### config.mk
export PLATFORM = asap7
export DESIGN_NAME = mem_access_unit
export DESIGN_NICKNAME = d
export VERILOG_FILES = /design/src/rtl/mem_access_unit.sv
export SDC_FILE = /design/constraint.sdc
export NUM_CORES = 1
export LEC_CHECK = 0
export ABC_CLOCK_PERIOD_IN_PS = 565
export BUFFER_PORTS_ARGS = -buffer_cell BUFx2_ASAP7_75t_R
export CAP_MARGIN = 10
export CORE_UTILIZATION = 41
export CORNER = WC
export DETAILED_ROUTE_END_ITERATION = 6
export PLACE_DENSITY_LB_ADDON = 0.05
export SYNTH_ARGS = -nofsm -noshare
export SYNTH_HDL_FRONTEND = slang
export SYNTH_SLANG_ARGS = --single-unit
export TNS_END_PERCENT = 1
### constraint.sdc
# times in ps, capacitances in fF
create_clock -name clk -period 565 [get_ports clk]
set_input_delay 84.75 -clock clk [delete_from_list [all_inputs] [get_ports clk]]
set_output_delay 84.75 -clock clk [all_outputs]
set_load 0.5 [all_outputs]
### src/rtl/mem_access_unit.sv
// MEM-stage load/store unit: one req/ack bus access per instruction, load extraction, LL bit, alignment flag.
// Accesses take issue + ack + one DONE cycle; stall_req holds the pipeline until the ack (even after a flush).
module mem_access_unit #(
   parameter bit KSEG_STRIP = 1'b1
) (
   input  logic        clk,
   input  logic        rst,
   input  logic        stall_in,
   input  logic        flush,
   input  logic        m_en,
   input  logic [3:0]  m_wen,
   input  logic [31:0] m_vaddr,
   input  logic [31:0] m_wdata,
   input  logic [1:0]  ld_size,
   input  logic        ld_sign,
   input  logic [31:0] alures,
   input  logic [3:0]  wreg,
   input  logic [4:0]  wraddr,
   input  logic        llb_wen,
   input  logic        llbit,
   input  logic        llb_clr,
   output logic        bus_req,
   output logic        bus_wr,
   output logic [3:0]  bus_be,
   output logic [31:0] bus_addr,
   output logic [31:0] bus_wdata,
   input  logic        bus_ack,
   input  logic [31:0] bus_rdata,
   output logic        stall_req,
   output logic [31:0] wb_wdata,
   output logic [3:0]  wb_wreg,
   output logic [4:0]  wb_wraddr,
   output logic        align_err,
   output logic        llbit_q
);

   typedef enum logic [1:0] {IDLE = 2'd0, REQ = 2'd1, DONE = 2'd2} state_t;

   state_t      state, state_nx;
   logic [31:0] rdata_q;
   logic        aborted, aborted_nx;
   logic        req, stall;
   logic        is_load, misalign, align_raw, issue, commit, load_pend;
   logic [1:0]  acc_size;
   logic [3:0]  load_be;
   logic [31:0] paddr, load_data;
   logic [7:0]  byte_sel;
   logic [15:0] half_sel;

   assign is_load = (m_wen == 4'h0);

   // Store width comes from how many byte lanes are enabled.
   always_comb begin
      acc_size = ld_size;
      if (!is_load) begin
         case ($countones(m_wen))
            2:       acc_size = 2'd1;
            4:       acc_size = 2'd2;
            default: acc_size = 2'd0;
         endcase
      end
   end

   assign misalign  = ((acc_size == 2'd1) & m_vaddr[0]) |
                      ((acc_size == 2'd2) & (m_vaddr[1:0] != 2'b00));
   assign align_raw = m_en & misalign;
   assign issue     = m_en & !align_raw & !flush;
   assign paddr     = (KSEG_STRIP && (m_vaddr[31:30] == 2'b10)) ? {3'b000, m_vaddr[28:0]} : m_vaddr;

   always_comb begin
      load_be = 4'hF;
      case (ld_size)
         2'd0:    load_be = 4'b0001 << m_vaddr[1:0];
         2'd1:    load_be = m_vaddr[1] ? 4'b1100 : 4'b0011;
         default: load_be = 4'hF;
      endcase
   end

   always_comb begin
      state_nx   = state;
      aborted_nx = aborted;
      req        = 1'b0;
      stall      = 1'b0;
      case (state)
         IDLE: begin
            if (issue) begin
               req      = 1'b1;
               stall    = 1'b1;
               state_nx = REQ;
            end
         end
         REQ: begin
            // The bus cycle cannot be withdrawn; a flush only marks the result as dead.
            req   = 1'b1;
            stall = 1'b1;
            if (bus_ack) begin
               state_nx   = (aborted | flush) ? IDLE : DONE;
               aborted_nx = 1'b0;
            end else if (flush) begin
               aborted_nx = 1'b1;
            end
         end
         DONE: begin
            if (flush | !stall_in)
               state_nx = IDLE;
         end
         default: state_nx = IDLE;
      endcase
   end

   assign commit = !stall_in & !stall & !flush & !align_raw;

   always_ff @(posedge clk or posedge rst) begin
      if (rst) begin
         state   <= IDLE;
         rdata_q <= 32'h0;
         aborted <= 1'b0;
         llbit_q <= 1'b0;
      end else begin
         state   <= state_nx;
         aborted <= aborted_nx;
         if ((state == REQ) && bus_ack)
            rdata_q <= bus_rdata;
         if (commit) begin
            if (llb_clr)
               llbit_q <= 1'b0;
            else if (llb_wen)
               llbit_q <= llbit;
         end
      end
   end

   always_comb begin
      case (m_vaddr[1:0])
         2'd0:    byte_sel = rdata_q[7:0];
         2'd1:    byte_sel = rdata_q[15:8];
         2'd2:    byte_sel = rdata_q[23:16];
         default: byte_sel = rdata_q[31:24];
      endcase
      half_sel = m_vaddr[1] ? rdata_q[31:16] : rdata_q[15:0];
      case (ld_size)
         2'd0:    load_data = {{24{ld_sign & byte_sel[7]}}, byte_sel};
         2'd1:    load_data = {{16{ld_sign & half_sel[15]}}, half_sel};
         default: load_data = rdata_q;
      endcase
   end

   assign load_pend = m_en & is_load & (state != DONE);

   // Reset also forces the combinational outputs low while it is held.
   assign bus_req   = req & !rst;
   assign bus_wr    = bus_req & !is_load;
   assign bus_be    = bus_req ? (is_load ? load_be : m_wen) : 4'h0;
   assign bus_addr  = bus_req ? paddr : 32'h0;
   assign bus_wdata = bus_req ? m_wdata : 32'h0;
   assign stall_req = stall & !rst;
   assign align_err = align_raw & !rst;
   assign wb_wdata  = rst ? 32'h0 : ((m_en & is_load) ? load_data : alures);
   assign wb_wreg   = (rst | flush | align_raw | load_pend) ? 4'h0 : wreg;
   assign wb_wraddr = rst ? 5'h0 : wraddr;

endmodule

## Yosys cells after proc, flatten, opt, wreduce, memory -nomap -nowiden

Index checks and enable logic that the tools add are counted.

| storage, ports and cells | value |
|---|---|
| register bits after elaboration | 36 |
| logic and storage cells | 87 |
| output and inout bits | 114 |
| input bits | 153 |

| cells by class | value |
|---|---|
| $add $sub $neg | 3 |
| bitwise logic cells | 21 |
| reductions and logical operators | 17 |
| mux-type cells | 27 |
| shift-type cells | 1 |
| equal/unequal tests | 14 |

Operators with widths:

| cell | count |
|---|---|
| $mux 32 | 5 |
| $pmux 32 s2 | 1 |
| $pmux 8 s3 | 1 |
| $mux 16 | 1 |
| $mux 4 | 4 |
| $and 1x1->1 | 15 |
| $mux 2 | 5 |
| $eq 2x1->1 const B | 4 |
| $eq 2x2->1 const B | 4 |
| $ne 2x2->1 const B | 4 |
| $pmux 4 s2 | 1 |
| $logic_not 1->1 | 6 |
| $logic_not 2->1 | 3 |
| $or 1x1->1 | 6 |
| $pmux 2 s3 | 1 |
| $reduce_bool 2->1 | 3 |
| $mux 1 | 5 |
| $mux 5 | 1 |
| $add 1x1->2 | 2 |
| $logic_not 4->1 | 1 |
| $pmux 2 s2 | 1 |
| $reduce_and 2->1 | 2 |
| $shl 1x2->4 const A | 1 |
| $add 2x2->3 | 1 |
| 5 further kinds | 5 |

## Longest topological paths before layout

Gate-level depths: netlist of the first run.

| logic depth | value |
|---|---|
| depth in word-level cells | 19 |
| gate-level depth with buffers | 10 |
| gate-level depth less buffers | 7 |

## Worst setup path before layout of the first run

OpenSTA, ideal clock, no wires.

| timing path | value |
|---|---|
| path kind | input -> output |
| start | input port m_wen[1] |
| end | output port stall_req |
| path buffers | 4 |
| stages on the path | 9 |
| setup slack | -38.2 ps |
| data required time | 480.2 ps |
| arrival time | 518.4 ps |
| path through | FAx1 -> OA33x2 -> OR4x1 -> AO21x2 -> AO32x1 -> BUFx6f -> BUFx12f -> BUFx12f -> BUFx2 |

| between the ends | value |
|---|---|
| word-level cells in the longest chain between the ends | 15 |
| elaborated cells between the ends (all ways) | 19 |
| those cells by class | add/sub: 2; eq/ne: 4; mux: 4; bitwise: 7; reduce/logical: 2 |

Ends and longest elaborated chain:

| element | line | text |
|---|---|---|
| start: declaration | 11 | `input logic [3:0] m_wen,` |
| $add 1x1->2 (implied by the code) | 56 | `case ($countones(m_wen))` |
| $add 2x2->3 (implied by the code) | 56 |  |
| $eq 3x3->1 / $eq 3x2->1 (equally long branches) | 56 |  |
| $pmux 2 s2 | 56 |  |
| $mux 2 * | 55 | `if (!is_load) begin` |
| $eq 2x1->1 / $eq 2x2->1 (equally long branches) | 64, 65 |  |
| $and 1x1->1 (on tied branches) | 64, 65 |  |
| $or 1x1->1 * | 64 | `assign misalign = ((acc_size == 2'd1) & m_vaddr[0]) \|` |
| $and 1x1->1 * | 66 | `assign align_raw = m_en & misalign;` |
| $logic_not 1->1 * | 67 | `assign issue = m_en & !align_raw & !flush;` |
| $and 1x1->1 * (2 in series) | 67 |  |
| $mux 1 * | n/a |  |
| $pmux 1 s2 * | n/a |  |
| $and 1x1->1 * | n/a |  |
| end: declaration | 29 | `output logic stall_req,` |

Mark *: on every way between the ends. The rest lies on a longest branch, timed or not.

## Worst setup path in the final report of the first run

| timing path | value |
|---|---|
| start | input port m_wen[1] |
| end | output port bus_addr[29] |

| between the ends | value |
|---|---|
| word-level cells in the longest chain between the ends | 16 |
| elaborated cells between the ends (all ways) | 20 |
| those cells by class | add/sub: 2; eq/ne: 4; mux: 5; bitwise: 7; reduce/logical: 2 |

Ends and longest elaborated chain:

| element | line | text |
|---|---|---|
| $add 1x1->2 (implied by the code) | 56 |  |
| $add 2x2->3 (implied by the code) | 56 |  |
| $eq 3x3->1 / $eq 3x2->1 (equally long branches) | 56 |  |
| $pmux 2 s2 | 56 |  |
| $mux 2 * | 55 |  |
| $eq 2x1->1 / $eq 2x2->1 (equally long branches) | 64, 65 |  |
| $and 1x1->1 (on tied branches) | 64, 65 |  |
| $or 1x1->1 * | 64 |  |
| $and 1x1->1 * | 66 |  |
| $logic_not 1->1 * | 67 |  |
| $and 1x1->1 * (2 in series) | 67 |  |
| $mux 1 * | 86 | `if (issue) begin` |
| $pmux 1 s2 * | 84 | `case (state)` |
| $and 1x1->1 * | 151 | `assign bus_req = req & !rst;` |
| $mux 32 * | 154 | `assign bus_addr = bus_req ? paddr : 32'h0;` |
| end: declaration | 25 | `output logic [31:0] bus_addr,` |

Marks and branches as above.

==> impl_results.md, run 1 <==
- Tmin final: 658.5 ps
- Flop and latch count out of synthesis: 36
- Die Area: 175.7 µm²
- Kind of critical path: input port to primary output
- Clock power frac: 0.131
- Worst reg-to-reg setup slack: 109 ps
- Total number of vias: 5350
- Switch Pwr: 103.4 µW
- Yosys warnings: 1
- RR Endpoint: rdata_q[2]
- Clock sink count: 36
- Hold Buf Count CTS: 0
- DR WL/cell: 2.078 µm
- Post-Route WL: 1.708 mm
- WL M4: 220 µm
- Fin cells: 822
- Failing checks: negative setup slack
- Comb pwr share: 0.496
- Largest family of logic cells by synthesized area: simple AND/OR/NAND/NOR gates
- CTS clock-pin slew for the worst setup and hold paths: 34 ps
- RSZ-0062 raised after global routing: yes
- Sw frac: 0.3348
- Clock Path Buffers: 2
- DR vias/cell: 6.509
- Cell Int Power: 204.5 µW
- XOR/XNOR share of the synthesized area: 0
- Max-cap violations: 0
- Root Buffer Master: BUFx4
- Static Leakage: 0.9903 µW
- Post-route cell area: 75.83 µm²
- Clock skew after layout: 4.245 ps
- Crit path DAT: 574 ps
- CTS tree: done
- Count leader, synth: AND2x2
- Sequential share of the synthesized area: 0.2627
- I/O Pins: 267
- Reg-to-reg startpoint: state[0]
- Global-route wire length before repair: 2.582 mm
- Post-DRT Antenna Nets: 0
- Commonest register cell after synthesis: DFFASRHQNx1
- Largest fanout on the critical path: 4
- Slew Viols, Final: 0
- Final Setup Violations: 103
- Worst-Skew Late Latency: 80 ps
- Drt first pass iters: 3
- Most area-hungry cell type in the Yosys netlist: DFFASRHQNx1
- Mapped Cells: 452
- FFs w/ async S/R, synth: 1.000
- Synthesized area: 51.95 µm²
- GRT Overall Usage: 0.1138
- Core Rows: 41
- Top cells by count, synth: AND2x2, BUFx2, OA21x2
- Adder-Cell Fraction of Synth Area: 0.003929
- CP Capture Type: primary output
- Placed Cells: 812
- Routability Congestion: 0.5638
- Initial drt markers: 88
- Critical path endpoint: bus_addr[29]
- R2R cell count: 7
- # DRC: 0
- Power density cells: 4073 nW/µm²
- FMAX: 1.519 GHz
- M3 wire len: 750 µm
- M2 WL: 620 µm
- Initial Util: 0.4198
- Setup crit start: m_wen[1]
- Min setup slack post-route: -93.47 ps
- Final nets: 893
- Peak VDD IR: 1.735 mV
- Top cells by area, synth: DFFASRHQNx1, AND2x2, OA21x2
- HPWL Detailed: 1.447 mm
- Seq pwr share: 0.373
- Avg Cell Area, Syn: 0.1149 µm²
- Syn-to-layout area delta: 45.97%
- Slew of the pin with the lowest slew margin: 172.9 ps
- Status: finished with violations
- Crit start category: input port
- Yosys top cell area share: 0.2627
- Pin count of the biggest net entering global routing: 40
- Congestion Overflow GR: 0
- Hold Crit Class: input port to asynchronous set/reset pin
- Die H: 13.26 µm
- H-Tree Depth: 2
- Synth cell types: 32
- Layout cell share with drive strength beyond 1: 0.6730
- Power consumption: 308.9 µW
- Post-synthesis compound-gate area fraction: 0.2877
- Port buffer count: 266
- CP required: 480 ps
- Simple-gate share of the synthesized area: 0.3157
- Final Hold Viols: 0
- CTS Buf Count: 5
- Worst slew margin: 0.4595
- DR top layer: M5
- Die W: 13.26 µm
- Placed inst area: 73.54 µm²
- Number of global-route vias before repair: 4956
- Core box area: 123.7 µm²
- Final Cycle Share: 1.165
- N_diodes: 0
==> registers in the layout, indices dropped and copies added, names as in the netlist <==
name,count
state,2
llbit_q,1
aborted,1
rdata_q,32
==> final cells by class <==
class                   count  area [µm²]
inverters                  43       1.910
clock inverters             2      0.1604
repair buffers            304       23.71
clock buffers               6      0.7144
multi-input cells         313       31.73
tie cells                  36       1.575
fillers                   732       47.91
well taps                  82       2.391
flip-flops and latches     36       13.65
==> logic make-up after synthesis <==
kind of cell             count (synthesis)
AO/OA/AOI/OAI                          130
adder cells (fa/ha/maj)                  1
buffers and inverters                  102
flip-flops                              36
other                                    1
AND/OR/NAND/NOR                        182
==> placed cells by master, fill, tap and decap left out, types with 3 or more instances in the layout <==
cell type / netlist / final
BUFx2: 51 / 274
AND2x2: 77 / 76
OA21x2: 48 / 48
INVx1: 43 / 42
OA211x2: 36 / 36
DFFASRHQNx1: 36 / 36
TIEHIx1: 1 / 36
NAND2x1: 35 / 35
OR3x1: 27 / 27
BUFx3: 5 / 20
NOR2x1: 17 / 17
AO21x1: 15 / 14
OA22x2: 8 / 8
AO221x1: 8 / 8
OAI22x1: 8 / 8
AND3x1: 7 / 7
AND4x1: 6 / 6
AND2x4: 5 / 6
BUFx4: 0 / 5
BUFx12f: 2 / 5
OR2x2: 4 / 3
BUFx6f: 1 / 3
==> stage by stage <==
stage | hold slack, ps | TNS [ps] | worst slack [ps] | utilization
after detailed placement | 107.9 | -11071 | -135.0 | 0.5943
after CTS | 28.30 | -7218 | -102.1 | 0.6108
final | 31.16 | -6691 | -93.47 | 0.6128
after global routing | 26.89 | -7999 | -104.8 | 0.6128
after global placement | 107.3 | -11192 | -135.3 | 0.5943
after floorplan | 99.60 | -1696 | -38.16 | -
==> metal layers <==
metal  global-route usage  vias up
M7                      0        -
M6                      0        0
M5                0.04476        0
M4                0.05150      139
M3                 0.2165      452
M2                 0.2488     2707
M1                      -     2052
==> how the worst min path moves through the flow <==
stage / endpoint / slack (ps) / cells past startpoint
2_1_floorplan: rdata_q[15] / 100 / 1
3_3_place_gp: rdata_q[2] / 107 / 2
3_5_place_dp: rdata_q[1] / 108 / 2
4_1_cts: state[1] / 28 / 2
5_1_grt: rdata_q[21] / 27 / 2
6_report: state[1] / 31 / 2
==> critical path, cell delays in order <==
cell and delay [ps]:
BUFx12f 20, FAx1 78, BUFx3 39, OA33x2 60
OR4x1 58, AO21x2 42, AO32x2 70, BUFx3 38
OA211x2 52, BUFx3 29
==> timing repair <==
item                                    4_1_cts  5_1_grt
setup buffers                                 2        0
resized for setup                            30        4
endpoints found under the setup margin      108      108
hold endpoints to repair                      0        0
pin swaps                                    26        3
==> power groups by stage <==
stage / clock [µW] / combinational (µW) / sequential [µW]
floorplan: 0 / 110 / 114
global placement: 0 / 148 / 116
detailed placement: 0 / 150 / 116
CTS: 41.1 / 153 / 115
global route: 42.9 / 161 / 117
finish: 40.6 / 153 / 115
No activity file was read; power rests on OpenSTA's default activity.
==> run 2: changes to the inputs <==
==> constraint.sdc (replaced) <==
# times in ps, capacitances in fF
create_clock -name clk -period 565 [get_ports clk]
set_input_delay 0 -clock clk [delete_from_list [all_inputs] [get_ports clk]]
set_output_delay 0 -clock clk [all_outputs]
set_load 0.5 [all_outputs]
==> run 2 against run 1 <==
- the flow now finishes without violations
- die area did not move
- clock skew is 0.12 ps higher
- utilization is 2.9 points higher
- cell count is 8.3% higher
- critical endpoint is now bus_addr[27]
- highest routed layer unchanged
==> impl_results.md, run 2 (same netlist as run 1, synthesis figures left out) <==
- HPWL Detailed: 1.374 mm (-5.0%)
- Area of the multi-input gates: 31.57 µm² (-0.51%)
- Power density cells: 4105 nW/µm² (+0.77%)
- Total number of vias: 5621 (+5.1%)
- Peak VDD IR: 1.549 mV (-11%)
- CTS tree: done
- CP required: 565 ps (+85 ps)
- # DRC: 0 (unchanged)
- Post-DRT Antenna Nets: 0 (unchanged)
- Root Buffer Master: BUFx4
- CP Capture Type: primary output
- Worst slew margin: 0.2662 (-0.1933)
- Core box area: 123.7 µm² (unchanged)
- Routability Congestion: 0.5774 (+2.4%)
- Final Cycle Share: 0.9629 (-0.2025)
- GRT Overall Usage: 0.1144 (+0.0006410)
- Reg with most FFs: rdata_q
- Clock skew after layout: 4.369 ps (+0.1242 ps)
- DR WL/cell: 1.940 µm (-6.6%)
- Status: complete, no violations
- Slew Viols, Final: 0 (unchanged)
- H-Tree Depth: 2 (unchanged)
- Post-route cell area: 79.45 µm² (+4.8%)
- Hold Crit Class: input port to register
- Final nets: 961 (+7.6%)
- Reg-to-reg startpoint: state[0]
- DR vias/cell: 6.316 (-3.0%)
- Kind of critical path: input port to primary output
- Die H: 13.26 µm (unchanged)
- Drt first pass iters: 4 (+1)
- Launch point of the worst hold path: bus_rdata[1]
- Clock Path Buffers: 2 (unchanged)
- Global-route wire length before repair: 2.628 mm (+1.8%)
- Worst Hold Path EP: rdata_q[1]
- Post-Route WL: 1.727 mm (+1.1%)
- Most frequent cells in the layout: BUFx2, AND2x2, OA21x2
- Syn-to-layout area delta: 52.93%
- Congestion Overflow GR: 0 (unchanged)
- Total Neg Setup Slack: 0 ps (+6691 ps)
- Largest fanout on the critical path: 25 (+21)
- RR Endpoint: rdata_q[5]
- Seq. cell area: 13.65 µm² (unchanged)
- I/O Pins: 267 (unchanged)
- Initial Util: 0.4198 (unchanged)
- R2R cell count: 7 (unchanged)
- Pin count of the biggest net entering global routing: 66 (+65%)
- Tmin final: 544.1 ps (-114.4 ps)
- FMAX: 1.838 GHz (+21%)
- Die Area: 175.7 µm² (unchanged)
- CTS clock-pin slew for the worst setup and hold paths: 38 ps (+4 ps)
- Clock sink count: 36 (unchanged)
- Max FFs per register: 32 (unchanged)
- Static Leakage: 0.9937 µW (+0.34%)
- Crit start category: input port
- Crit path DAT: 544 ps (-30 ps)
- Port buffer count: 266 (unchanged)
- Slew of the pin with the lowest slew margin: 234.8 ps (+61.87 ps)
- Layout cell share with drive strength beyond 1: 0.6993 (+0.02628)
- CTS Buf Count: 5 (unchanged)
- Commonest non-fill, non-tap cell in the layout: BUFx2
- Largest registers: rdata_q: 32 flops, state: 2 flops
- RSZ-0062 raised after global routing: no
- Placed inst area: 71.09 µm² (-3.3%)
- Final Hold Viols: 0 (unchanged)
- FILL cells: 737 (+0.68%)
- Core Rows: 41 (unchanged)
- N_diodes: 0 (unchanged)
- Hold path cells: 4
- Max-cap violations: 0 (unchanged)
- Number of global-route vias before repair: 5260 (+6.1%)
- Initial drt markers: 161 (+83%)
- Die W: 13.26 µm (unchanged)
- Min setup slack post-route: 20.94 ps (+114.4 ps)
- Final Setup Violations: 0 (-100%)
- Post-Place Worst Slack: 14.62 ps (+149.7 ps)
- Worst reg-to-reg setup slack: 103 ps (-6 ps)
- Worst-Skew Late Latency: 80 ps (about the same)
- Utilization after layout: 0.6420 (+0.02922)
## run 2: changes by cell type in the layout (fill, tap and decap cells not counted), moves of 3 or more
cell     before  now
BUFx6f        3    0
BUFx12f       5    0
BUFx3        20    2
BUFx2       274  368
## run 2: how the worst max path moves through the flow
stage,start,endpoint,slack (ps),cells past startpoint
detailed placement,m_wen[1],bus_addr[27],15,9
finish,m_wen[0],bus_addr[27],21,10
global route,m_wen[0],bus_wdata[23],5,10
global placement,m_wen[1],bus_wdata[18],24,9
floorplan,rdata_q[23],wb_wdata[27],125,8
CTS,m_wen[1],bus_addr[27],11,9
## run 2: cell type report
type / count / area share
timing repair buffer: 372 / 0.3428
clock inverter: 2 / 0.005139
tap: 82 / 0.03010
tie: 36 / 0.01982
clock buffer: 6 / 0.008992
sequential: 36 / 0.1718
inverter: 43 / 0.02404
multi-input combinational: 313 / 0.3973
## run 2: power breakdown
| group | internal (µW) | total, µW | leakage [µW] | switching (µW) |
|---|---|---|---|---|
| sequential | 92.3 | 117 | 0.0947 | 24.7 |
| combinational | 103 | 167 | 0.883 | 63.0 |
| clock | 20.1 | 42.1 | 0.0158 | 22.0 |
## run 2: critical path, cell delays in order
cell and delay (ps):
BUFx2 39, FAx1 89, BUFx3 41, OA33x2 60
OR4x1 57, AO21x2 48, AO32x2 57, BUFx2 69
AND2x2 51, BUFx2 29
## run 2: layer usage
layer / share of wire / track usage / vias up / wire length [µm]
M5: 0.086 / 0.05455 / 0 / 148
M2: 0.37 / 0.2676 / 2773 / 644
M7: 0 / 0 / - / 0
M4: 0.11 / 0.03800 / 173 / 194
M6: 0 / 0 / 0 / 0
M1: - / - / 2188 / -
M3: 0.43 / 0.2065 / 487 / 739
## run 2: metrics by stage
stage	hold slack, ps	total power, µW	std cells
2_1_floorplan	14.85	223.9	487
3_3_place_gp	29.71	260.6	783
3_5_place_dp	29.57	262.0	783
4_1_cts	0.07048	324.2	886
5_1_grt	0.03708	337.5	890
6_report	0.7199	326.1	890
## run 2: what timing repair did
item                       in CTS  in global routing
setup buffers                   0                  1
hold endpoints to repair       37                  3
gates resized for setup         0                  0
hold buffers                   95                  3
setup endpoints to repair       0                 68
==> run 3: changes to the inputs <==
--- a/config.mk
+++ b/config.mk
@@ -5,13 +5,14 @@
 export SDC_FILE = /design/constraint.sdc
 export NUM_CORES = 1
 export LEC_CHECK = 0
-export ABC_CLOCK_PERIOD_IN_PS = 565
+export ABC_CLOCK_PERIOD_IN_PS = 580
 export BUFFER_PORTS_ARGS = -buffer_cell BUFx2_ASAP7_75t_R
 export CAP_MARGIN = 10
-export CORE_UTILIZATION = 41
+export CORE_UTILIZATION = 45
 export CORNER = WC
 export DETAILED_ROUTE_END_ITERATION = 6
 export PLACE_DENSITY_LB_ADDON = 0.05
+export SLEW_MARGIN = 20
 export SYNTH_ARGS = -nofsm -noshare
 export SYNTH_HDL_FRONTEND = slang
 export SYNTH_SLANG_ARGS = --single-unit
==> constraint.sdc (replaced) <==
# times in ps, capacitances in fF
create_clock -name clk -period 580 [get_ports clk]
set_input_delay 0 -clock clk [delete_from_list [all_inputs] [get_ports clk]]
set_output_delay 0 -clock clk [all_outputs]
set_load 0.5 [all_outputs]
==> run 3 against run 2 <==
- design area shrank 0.13%
- setup slack gained 17 ps
- die area shrank 7.6%
- routed wire length shrank 2.5%
- largest cell class unchanged
- critical path type unchanged
- critical path depth is the same
- largest power group unchanged
- flip-flop and latch count is the same
- first-iteration DRC count shrank 4.3%
- utilization grew 6.3 points
==> impl_results.md, run 3 (same netlist as run 1, synthesis figures left out) <==
- Number of global-route vias before repair: 5379 (+2.3%)
- Final Setup Violations: 0 (unchanged)
- Max-cap violations: 0 (unchanged)
- Power consumption: 317.8 µW (-2.5%)
- Hold Crit Class: input port to register
- Max FFs per register: 32 (unchanged)
- Switch Pwr: 105.5 µW (-3.9%)
- Slowest stage delay, CP: 100 ps (+11 ps)
- Total number of vias: 5683 (+1.1%)
- Root Buffer Master: BUFx4
- Final nets: 964 (+0.31%)
- CP required: 580 ps (+15 ps)
- Die W: 12.74 µm (-3.9%)
- DR top layer: M5
- GRT Overall Usage: 0.1200 (+0.005553)
- Global-route wire length before repair: 2.575 mm (-2.0%)
- Clock skew after layout: 4.381 ps (+0.01163 ps)
- CTS clock-pin slew for the worst setup and hold paths: 35 ps (-3 ps)
- Routability Congestion: 0.5737 (-0.64%)
- Crit start category: input port
- Seq pwr share: 0.360 (about the same)
- Largest registers: rdata_q: 32 flops, state: 2 flops
- Die H: 12.74 µm (-3.9%)
- Area of the multi-input gates: 31.57 µm² (unchanged)
- WL M4: 205 µm (+5.7%)
- Comb pwr share: 0.500 (-0.012)
- M2 WL: 579 µm (-10%)
- Kind of critical path: input port to primary output
- CTS Buf Count: 5 (unchanged)
- Post-CTS sizing: 0 (unchanged)
- Power density cells: 4006 nW/µm² (-2.4%)
- RSZ-0062 raised after global routing: no
- Layout cell share with drive strength beyond 1: 0.7004 (+0.001112)
- Worst-Skew Late Latency: 80 ps (about the same)
- Most used cell, CP: BUFx2
- Core box area: 112.6 µm² (-9.0%)
- Final Hold Viols: 0 (unchanged)
- Clock power frac: 0.140 (+0.011)
- CTS tree: done
- Clock sink count: 36 (unchanged)
- DR WL/cell: 1.894 µm (-2.4%)
- R2R cell count: 7 (unchanged)
- Reg-to-reg startpoint: state[0]
- Hold path cells: 4 (unchanged)
- Congestion Overflow GR: 0 (unchanged)
- Seq. cell area: 13.65 µm² (unchanged)
- M3 wire len: 752 µm (+1.8%)
- Worst reg-to-reg setup slack: 133 ps (+30 ps)
- I/O Pins: 267 (unchanged)
- Clock Path Buffers: 2 (unchanged)
- Worst Hold Path EP: rdata_q[12]
- Port buffer count: 266 (unchanged)
- # DRC: 0 (unchanged)
- Worst slew margin: 0.2893 (+0.02310)
- Syn-to-layout area delta: 52.74%
- Crit-path cells: BUFx2, FAx1, BUFx2, AND3x1, OR4x1, AO21x2, AO32x2, BUFx2, AND2x2, BUFx2
- Reg with most FFs: rdata_q
- Total Neg Setup Slack: 0 ps (unchanged)
- Post-CTS Setup Inserts: 0 (unchanged)
- CP Capture Type: primary output
- Initial Util: 0.4614 (+0.04159)
- N_diodes: 0 (unchanged)
- Crit path DAT: 542 ps (-2 ps)
- Tmin final: 541.8 ps
- Static Leakage: 0.9963 µW (+0.26%)
- Slowest-stage cell, CP: FAx1
- Top cell family by delay on the critical path: buffers and inverters
- Post-Route WL: 1.684 mm (-2.5%)
- Slew Viols, Final: 0 (unchanged)
- Launch point of the worst hold path: bus_rdata[12]
- Worst path bufs/invs: 4 (unchanged)
- Worst path depth: 10 (unchanged)
- Pin count of the biggest net entering global routing: 37 (-44%)
- Cell Int Power: 211.4 µW (-1.9%)
- Most frequent cells in the layout: BUFx2, AND2x2, OA21x2
- FILL cells: 645 (-12%)
- RR Endpoint: rdata_q[1]
- Peak VDD IR: 1.843 mV (+19%)
- Final Cycle Share: 0.9341
- Commonest non-fill, non-tap cell in the layout: BUFx2
- Initial drt markers: 154 (-4.3%)
- FMAX: 1.846 GHz
- Status: complete, no violations
- Core Rows: 39 (-4.9%)
- Die Area: 162.4 µm² (-7.6%)
- Post-DRT Antenna Nets: 0 (unchanged)
- Sw frac: 0.3319 (-0.004568)
- Hold Buf Count CTS: 89 (-6.3%)
- Drt first pass iters: 4 (unchanged)
- Slew of the pin with the lowest slew margin: 227.4 ps (-7.391 ps)
- H-Tree Depth: 2 (unchanged)
- Largest fanout on the critical path: 22 (-12%)
- DR vias/cell: 6.393 (+1.2%)
- HPWL Detailed: 1.333 mm (-3.0%)
## run 3: cell count changes in the layout (fill, tap and decap cells not counted), sizes merged
cell / previous run / this run
BUF: 378 / 382
CKINVDC: 1 / 0
## run 3: area by class of cell
class / count / area share
tie cells: 36 / 0.01985
multi-input cells: 313 / 0.3978
clock inverters: 1 / 0.001470
repair buffers: 375 / 0.3449
well taps: 78 / 0.02867
inverters: 43 / 0.02407
clock buffers: 7 / 0.01121
flip-flops and latches: 36 / 0.1720
## run 3: per-stage QoR
| stage | instances | util | worst slack, ps | cell area [µm²] | hold slack [ps] |
|---|---|---|---|---|---|
| floorplan | 487 | - | 140.2 | 53.48 | 14.85 |
| finish | 889 | 0.7047 | 38.20 | 79.34 | 0.9366 |
| global placement | 781 | 0.6311 | 49.41 | 71.05 | 40.16 |
| CTS | 878 | 0.6976 | 37.75 | 78.54 | 0.07024 |
| global route | 889 | 0.7047 | 10.46 | 79.34 | 0.1090 |
| detailed placement | 781 | 0.6311 | 41.30 | 71.05 | 40.47 |
## run 3: how the worst max path moves through the flow
| stage | slack (ps) | endpoint | start |
|---|---|---|---|
| 4_1_cts | 38 | bus_wdata[22] | m_wen[1] |
| 6_report | 38 | bus_wdata[22] | m_wen[0] |
| 3_3_place_gp | 49 | bus_wdata[5] | m_wen[1] |
| 3_5_place_dp | 41 | bus_wdata[22] | m_wen[1] |
| 2_1_floorplan | 140 | wb_wdata[27] | rdata_q[23] |
| 5_1_grt | 10 | bus_wdata[10] | m_wen[0] |
## run 3: per-layer routing
metal  global-route usage  up-vias
M1                      -     2194
M5                0.05393        0
M3                 0.2351      484
M4                0.03813      174
M2                 0.2633     2831
M6                      0        0
M7                      0        -
## run 3: worst reg2reg max path: cells and delay by family, from the launching register on
kind	cells	stage delay (ps)
flip-flops	1	123
AND/OR/NAND/NOR	3	132
AO/OA/AOI/OAI	1	37
buffers and inverters	3	130
## run 3: power groups by stage
stage	combinational, µW	clock (µW)	sequential [µW]
finish	159	44.5	114
global route	167	46.4	115
CTS	157	44.8	114
detailed placement	139	0	115
global placement	138	0	115
floorplan	107	0	111
